[src/rtl/lamp_fpu_goldschmidt_sqrt.sv]
// Iterative Goldschmidt sqrt / inverse-sqrt of a normalised mantissa in [0.5, 2).
// Define LAMP_SQRT_ROUND_EN to round the result to nearest (ties up) instead of truncating.
module lamp_fpu_goldschmidt_sqrt #(
  parameter int F_DW    = 7,
  parameter int PREC_DW = 8,
  parameter int LUT_DW  = 4,
  parameter int ITERS   = 2
) (
  input  logic                    clk,
  input  logic                    rst,
  input  logic                    start_i,
  input  logic                    op_i,
  input  logic [F_DW:0]           s_i,
  output logic [2*(F_DW+1)-1:0]   result_o,
  output logic                    valid_o,
  output logic                    busy_o,
  output logic                    err_o
);

  localparam int FW     = F_DW + PREC_DW;
  localparam int W      = FW + 2;
  localparam int RW     = 2 * (F_DW + 1);
  localparam int RSH    = FW - (RW - 1);
  localparam int LUT_N  = 2 ** (LUT_DW + 1);
  localparam int SEED_W = LUT_DW + 2;
  localparam logic [W-1:0] THREE_HALF = W'(3) << (FW - 1);

  typedef enum logic [2:0] {S_IDLE, S_MULB, S_COMPL, S_MULX, S_DONE} state_t;

  // round(2^L / sqrt((i+0.5)/2^L)) == round(sqrt(2^(3L+1)/(2i+1))), evaluated in integers:
  // the rounded root is the largest k with (2k-1)^2 * (2i+1) <= 2^(3L+3).
  function automatic logic [SEED_W-1:0] seed_calc(input int idx);
    longint d;
    longint n4;
    int     ii;
    logic [SEED_W-1:0] r;
    ii = (idx < 2 ** (LUT_DW - 1)) ? 2 ** (LUT_DW - 1) : idx;
    d  = longint'(2 * ii + 1);
    n4 = longint'(1) << (3 * LUT_DW + 3);
    r  = '0;
    for (int k = 1; k < 2 ** SEED_W; k++) begin
      if (longint'(2 * k - 1) * longint'(2 * k - 1) * d <= n4) r = SEED_W'(k);
    end
    return r;
  endfunction

  function automatic logic [W-1:0] fx_mul(input logic [W-1:0] a, input logic [W-1:0] c);
    return W'(({{W{1'b0}}, a} * {{W{1'b0}}, c}) >> FW);
  endfunction

  logic [SEED_W-1:0] seed_rom [LUT_N];

  generate
    for (genvar gi = 0; gi < LUT_N; gi++) begin : g_seed
      assign seed_rom[gi] = seed_calc(gi);
    end
  endgenerate

  state_t          state_reg;
  state_t          state_next;
  logic [W-1:0]    b_reg;
  logic [W-1:0]    y_reg;
  logic [W-1:0]    x_reg;
  logic [3:0]      iter_reg;
  logic            err_pend_reg;
  logic [RW-1:0]   result_reg;
  logic            err_reg;

  logic [LUT_DW:0] seed_idx;
  logic [W-1:0]    s_fix;
  logic [W-1:0]    y0_fix;
  logic [W-1:0]    x_mul;
  logic [RW-1:0]   res_fmt;
  logic            last_iter;

  assign seed_idx  = s_i[F_DW -: LUT_DW + 1];
  assign s_fix     = {1'b0, s_i, {PREC_DW{1'b0}}};
  assign y0_fix    = {seed_rom[seed_idx], {(FW - LUT_DW){1'b0}}};
  assign x_mul     = fx_mul(x_reg, y_reg);
  assign last_iter = ((iter_reg + 4'd1) == 4'(ITERS));

`ifdef LAMP_SQRT_ROUND_EN
  generate
    if (RSH > 0) begin : g_round
      localparam logic [W:0] RND_ONE = (W + 1)'(1) << (RSH - 1);
      logic [W:0] x_rnd;
      assign x_rnd   = {1'b0, x_mul} + RND_ONE;
      // Anything at or above bit FW+1 means the rounded value no longer fits 1.(2F+1).
      assign res_fmt = (x_rnd[W:FW+1] != 2'b00) ? {RW{1'b1}} : RW'(x_rnd >> RSH);
    end else begin : g_no_round
      assign res_fmt = RW'(x_mul >> RSH);
    end
  endgenerate
`else
  assign res_fmt = RW'(x_mul >> RSH);
`endif

  always_ff @(posedge clk) begin
    if (rst) state_reg <= S_IDLE;
    else     state_reg <= state_next;
  end

  always_comb begin
    state_next = state_reg;
    case (state_reg)
      S_IDLE:  if (start_i) state_next = S_MULB;
      S_MULB:  state_next = S_COMPL;
      S_COMPL: state_next = S_MULX;
      S_MULX:  state_next = last_iter ? S_DONE : S_MULB;
      S_DONE:  state_next = S_IDLE;
      default: state_next = S_IDLE;
    endcase
  end

  always_ff @(posedge clk) begin
    if (rst) begin
      b_reg        <= '0;
      y_reg        <= '0;
      x_reg        <= '0;
      iter_reg     <= '0;
      err_pend_reg <= 1'b0;
      result_reg   <= '0;
      err_reg      <= 1'b0;
    end else begin
      case (state_reg)
        S_IDLE: begin
          if (start_i) begin
            b_reg        <= s_fix;
            y_reg        <= y0_fix;
            x_reg        <= op_i ? y0_fix : fx_mul(s_fix, y0_fix);
            iter_reg     <= '0;
            err_pend_reg <= (s_i[F_DW:F_DW-1] == 2'b00);
          end
        end
        S_MULB:  b_reg <= fx_mul(fx_mul(b_reg, y_reg), y_reg);
        S_COMPL: y_reg <= THREE_HALF - (b_reg >> 1);
        S_MULX: begin
          x_reg    <= x_mul;
          iter_reg <= iter_reg + 4'd1;
          // Output registers load on the way into DONE so they are valid with valid_o.
          if (last_iter) begin
            result_reg <= err_pend_reg ? '0 : res_fmt;
            err_reg    <= err_pend_reg;
          end
        end
        default: ;
      endcase
    end
  end

  assign result_o = result_reg;
  assign err_o    = err_reg;
  assign valid_o  = (state_reg == S_DONE);
  assign busy_o   = (state_reg != S_IDLE);

endmodule
[config.mk]
export PLATFORM = asap7
export DESIGN_NAME = lamp_fpu_goldschmidt_sqrt
export DESIGN_NICKNAME = d
export VERILOG_FILES = /design/src/rtl/lamp_fpu_goldschmidt_sqrt.sv
export SDC_FILE = /design/constraint.sdc
export NUM_CORES = 2
export LEC_CHECK = 0
export BUFFER_PORTS_ARGS = -buffer_cell BUFx4_ASAP7_75t_R
export CORE_MARGIN = 2.5
export CORE_UTILIZATION = 55
export CORNER = TC
export CTS_CLUSTER_DIAMETER = 20
export DETAILED_ROUTE_END_ITERATION = 8
export GPL_TIMING_DRIVEN = 0
export PLACE_DENSITY = 0.81
export SLEW_MARGIN = 20
export SYNTH_ARGS = -nofsm -noshare
export SYNTH_HDL_FRONTEND = slang
export SYNTH_SLANG_ARGS = --single-unit
[constraint.sdc]
# times in ps, capacitances in fF
create_clock -name clk -period 1738 [get_ports clk]
set_input_delay 347.6 -clock clk [delete_from_list [all_inputs] [get_ports clk]]
set_output_delay 347.6 -clock clk [all_outputs]
set_load 0.5 [all_outputs]
Word-level counts from Yosys, hierarchy flattened --
Memory sizes are Yosys's and may differ from the RTL's. Index checks and enable logic that the tools add are counted.
Word-level totals: word-level logic and storage cells 49, memories kept 1, register bits 76, memory bits (read-only) 192, output and inout port bits 19, input port bits 12
Memory list:
- (name not given) | words 32, bits a word 6, rd ports 1, clocked after Yosys merged registers in 0, wr ports 0, line 78 | assign y0_fix = {seed_rom[seed_idx], {(FW - LUT_DW){1'b0}}};
Operators by class: magnitude comparators 1, bitwise logic cells 1, equal/unequal tests 6, multipliers 4, muxes and demuxes 15, reduce and logical (&&, ||, !) cells 11, add/sub/neg operators 2
Operator list (count):
- $pmux W17 S2 | 3
- $mul A17 B17 Y32 | 3
- $mux W17 | 4
- $sub A16 B16 Y17 const A | 1
- $mux W16 | 1
- $mul A8 B6 Y13 | 1
- $mux W6 | 2
- $pmux W3 S4 | 1
- $reduce_and A2 Y1 | 5
- $pmux W4 S2 | 1
- $eq A3 B2 Y1 const B | 2
- $ge A6 B6 Y1 const B | 1
- $mux W3 | 2
- $not A5 Y6 | 1
- $reduce_bool A2 Y1 | 3
- $add A4 B1 Y4 const B | 1
- $eq A4 B2 Y1 const B | 1
- $mux W4 | 1
- $eq A3 B1 Y1 const B | 1
- $eq A3 B3 Y1 const B | 1
- $logic_not A3 Y1 | 1
- $reduce_bool A3 Y1 | 1
- $logic_not A2 Y1 | 1
- $ne A2 B2 Y1 const B | 1

Logic depth before layout (Yosys ltp) --
depth after elaboration 8, mapped depth 56, depth with buffers taken out 50

Worst setup path before layout --
Ideal clock, no wire load.
path type register -> register, from reg y_reg[6], to reg b_reg[13], stages on the path, launching flop included 54, data arrival time 1846.7 ps, data required time 1717.6 ps, library setup time 20.4 ps, period minus slack after synthesis 1867.1 ps, setup slack -129.1 ps, path buffers 7, cell sequence DFFHQNx1 -> BUFx2 -> BUFx2 -> BUFx2 -> BUFx2 -> BUFx2 -> NOR2x1 -> FAx1 -> INVx1 -> FAx1 -> NOR2x1 -> FAx1 -> INVx1 -> FAx1 -> INVx1 -> FAx1 -> OR2x2 -> MAJx2 -> [... 18 more ...] -> FAx1 -> INVx1 -> FAx1 -> INVx1 -> FAx1 -> INVx1 -> FAx1 -> INVx1 -> FAx1 -> XOR2x2 -> NAND2x1 -> OR5x1 -> AND3x1 -> OA31x2 -> OA21x2 -> AND3x1 -> OR4x1 -> AOI211x1
Between the ends: cells in the longest elaborated chain, start to end 3
RTL lines:
- from (decl) | line 62 | logic [W-1:0] y_reg;
- from (signal assigned) | line 129 | y_reg <= y0_fix;
- from (signal assigned) | line 136 | S_COMPL: y_reg <= THREE_HALF - (b_reg >> 1);
- $mul A17 B17 Y32 | line 48 | return W'(({{W{1'b0}}, a} * {{W{1'b0}}, c}) >> FW);
- $mul A17 B17 Y32 (*) | line 48
- $pmux W17 S2 (*) | line 125 | case (state_reg)
- to (signal assigned) | line 128 | b_reg <= s_fix;
- to (signal assigned) | line 135 | S_MULB: b_reg <= fx_mul(fx_mul(b_reg, y_reg), y_reg);
- to (decl) | line 61 | logic [W-1:0] b_reg;
Every way passes the cells marked *; elsewhere a longest branch is shown, timed or not. A chain may end at the register's enable or synchronous reset.

Worst setup path in the final report --
from reg y_reg[7], to reg b_reg[13]
Same word-level chain as after synthesis.

==> results.md <==
- Grt ovf: 0
- Area of all sequential standard cells: 22.18 um2
- Clock buffer count from CTS: 9
- Non-Filler Instances: 4,768
- Antenna Violating Nets Remaining: 0
- Vias in the first global route: 32,470
- Max FO, Critical Path: 10
- Worst setup margin: -0.5043 ps
- Worst-Skew Late Latency: 59 ps
- Via count: 34,310
- Area Growth Syn to Fin: 7.558%
- Pleak: 526.2 nW
- HP Start: result_o[10]$_SDFFE_PP0P_
- Peak VDD IR: 0.0007819 V
- Multi-input gate area: 373.5 um2
- # hold bufs at CTS: 0
- Avg Vias per Cell: 7.195
- Layout Skew: 4.499 ps
- Hpwl dp: 9158 um
- Pwr Density: 1112 nW/um2
- Status: finished with violations
- Die area: 1153 um2
- Gpl congestion: 0.6554
- Post-synth cell types: 46
- CP required: 1781 ps
- Drt first pass iters: 4
- Fin util: 59.98%
- Gate count of the mapped netlist: 4,312
- Synthesis-stage register bit count: 76
- Final Setup Violations: 1
- Crit. Startpoint: y_reg[7]$_SDFFE_PP0P_
- Top Ports: 31
- Worst Reg2Reg Path Length in Cells: 53
- Port-buffer cells: 26
- WL/cell: 2.318 um
- Placeable Area: 826.8 um2
- Placed Cells: 4,604
- Share of layout cells above drive strength 1: 29.61%
- Cell Area, Synth: 461.1 um2
- YS warnings: 1
- Failing checks: negative setup slack
- Post-synthesis area per instance: 0.1069 um2
- Drt initial violations: 904
- Die X: 33.95 um
- Syn nets: 4,966
- # rows: 106
- CP Class: register to register
- Max-slew violation count: 0
- Die height: 33.95 um
- CTS tree: done
- Top cell by count, worst path: FAx1
- Clock buffer depth: 2
- CP Capture Type: register
- Async SR Flop Fraction: 0%
- Clock transition at the registers of the reported paths: 18 ps
- Max Fclk: 0.5752 GHz
- DRC violations left: 0
- Overall routing resource usage: 11.56%
- Layout filler cell count: 4,040
- RSZ-0062 raised after global routing: yes
- Top FF cell, synth: DFFHQNx1
- Sequential fraction of the synthesis area: 4.807%
- Max-Cap Viols: 0
- Setup slack, reg-to-reg: -0.5 ps
- Relative slew slack: 48.67%
- Starting Density: 55.76%
- Reg-to-Reg End: b_reg[13]$_SDFFE_PP0P_
- Fin crit period: 1739 ps
- Final #Nets: 5,151
- Largest net degree at the start of global routing: 20
- Critical Path Source Type: register
- Routed Wire Length: 11,050 um
- Pin slew with the least headroom to its limit: 164.3 ps
- Crit path DAT: 1781 ps
- Clock Sinks: 76
- Root buf cell: BUFx8
- Worst path max stage delay: 59 ps
- Fin. Hold Viols: 0
- Period utilization: 100.0%
- Ant diodes: 0
- CP max-delay cell: FAx1
- Hold path cells: 2
- H-tree depth: 3
- R2r startpoint: y_reg[7]$_SDFFE_PP0P_
- Worst min path class: register to register
- Hold endpoint: result_o[10]$_SDFFE_PP0P_
- First-pass GRT wire length: 17,100 um
==> cell type report <==
class | count | share of cell area, %
multi-input combinational | 2886 | 75.32
inverter | 1108 | 9.787
buffer | 222 | 4.810
sequential | 76 | 4.472
timing repair buffer | 194 | 3.522
tap | 266 | 1.564
clock buffer | 11 | 0.3822
clock inverter | 5 | 0.1470
==> report_power, final <==
group	switching (mW)	internal [mW]
clock	0.0223	0.0229
sequential	0.00338	0.0603
combinational	0.266	0.176
total	0.291	0.260
==> cells in the mapped netlist, types with 3 or more instances <==
cell         n  area, um2
OA31x2       3     0.6561
BUFx2      238      17.35
XNOR2x2    252      40.42
NAND3x1      3     0.4811
AO21x1      83      7.261
AND5x1       8     0.9331
OR4x1       35      3.572
AND4x1      13      1.327
DFFHQNx1    76      22.16
OAI22x1     34      4.957
AO211x2      4     0.9331
AOI21x1     21      2.449
AND3x1      63      5.511
XNOR2x1      3     0.5249
FAx1       642      131.0
MAJx2       90      11.81
XOR2x2     112      17.96
AOI221x1     3     0.6124
AO22x1      17      2.231
AO221x1     16      2.333
OA21x2      60      6.124
AO31x2       7      1.633
NOR2x1     841      73.57
OA211x2     42      4.899
AO32x1      12      1.400
OAI21x1     12      1.400
NOR3x1       8      1.283
INVx1     1106      48.38
BUFx6f       3     0.4374
AOI211x1    19      3.324
OR2x2      165      14.43
NAND2x1     83      7.261
OA22x2      12      1.750
OR3x1       80      6.998
AND2x2     124      10.85
OR5x1       12      1.400
==> cells by family (layout without fill, tap and decap cells) <==
logic type               after synthesis  after routing  synth area share (%)
AND/OR/NAND/NOR                     1437           1437                 27.77
adder cells (fa/ha/maj)              732            732                 30.98
buffers and inverters               1350           1540                 14.40
flip-flops                            76             76                 4.807
XOR/XNOR                             367            367                 12.78
AO/OA/AOI/OAI                        350            350                 9.262
==> stage by stage <==
| stage | setup WS (ps) | power, mW | instance area, um2 | setup TNS [ps] | hold slack, ps |
|---|---|---|---|---|---|
| 2_1_floorplan | 0.2389 | 0.4046 | 462.2 | 0 | 66.35 |
| 3_3_place_gp | -205.5 | 0.4560 | 472.6 | -2814 | 67.79 |
| 3_5_place_dp | -219.6 | 0.4592 | 472.6 | -3076 | 68.71 |
| 4_1_cts | 0.3570 | 0.5268 | 487.6 | 0 | 69.30 |
| 5_1_grt | -57.98 | 0.5657 | 495.9 | -444.7 | 72.16 |
| 6_report | -0.5043 | 0.5514 | 495.9 | -0.5043 | 69.29 |
==> cells in the final DEF, fill, tap and decap left out, types with 35 or more instances in the layout <==
cell	n
MAJx2	90
AND2x2	124
XNOR2x2	252
BUFx3	188
BUFx2	132
OR2x2	165
OA21x2	60
NOR2x1	826
AO21x1	81
DFFHQNx1	75
OA211x2	42
FAx1	642
XOR2x2	112
OR3x1	80
NAND2x1	82
INVx1	1104
AND3x1	62
OR4x1	35
==> routing by layer <==
layer / routed length [um] / global-route usage, % / up-vias / share of wire [%]
M1: - / - / 11640 / -
M2: 2998 / 24.97 / 19350 / 27
M3: 5842 / 25.39 / 3098 / 53
M4: 1968 / 3.833 / 210 / 18
M5: 225 / 1.458 / 12 / 2.0
M6: 7 / 0 / 2 / 0.063
M7: 9 / 0 / - / 0.081
==> repair_timing <==
item,4_1_cts,5_1_grt
pin swaps,84,90
setup endpoints to repair,17,16
resized for setup,172,90
setup buffers,89,79
==> worst max-delay path, delay by kind of cell (launching register included) <==
kind | cells | cell delay, ps
compound gates | 8 | 231
xor+xnor | 3 | 111
fa+ha+maj | 12 | 571
buf+inv | 17 | 372
flops | 1 | 56
simple gates | 13 | 360
==> how the worst max path moves through the flow <==
stage                                        end  slack [ps]  cells after the start
final                     b_reg[13]$_SDFFE_PP0P_        -0.5                     53
after global routing      b_reg[13]$_SDFFE_PP0P_         -58                     52
after CTS                 b_reg[13]$_SDFFE_PP0P_         0.4                     47
after detailed placement  b_reg[13]$_SDFFE_PP0P_        -220                     50
after global placement    b_reg[13]$_SDFFE_PP0P_        -205                     50
after floorplan           b_reg[13]$_SDFFE_PP0P_         0.2                     53
No activity file was read; power rests on OpenSTA's default activity.
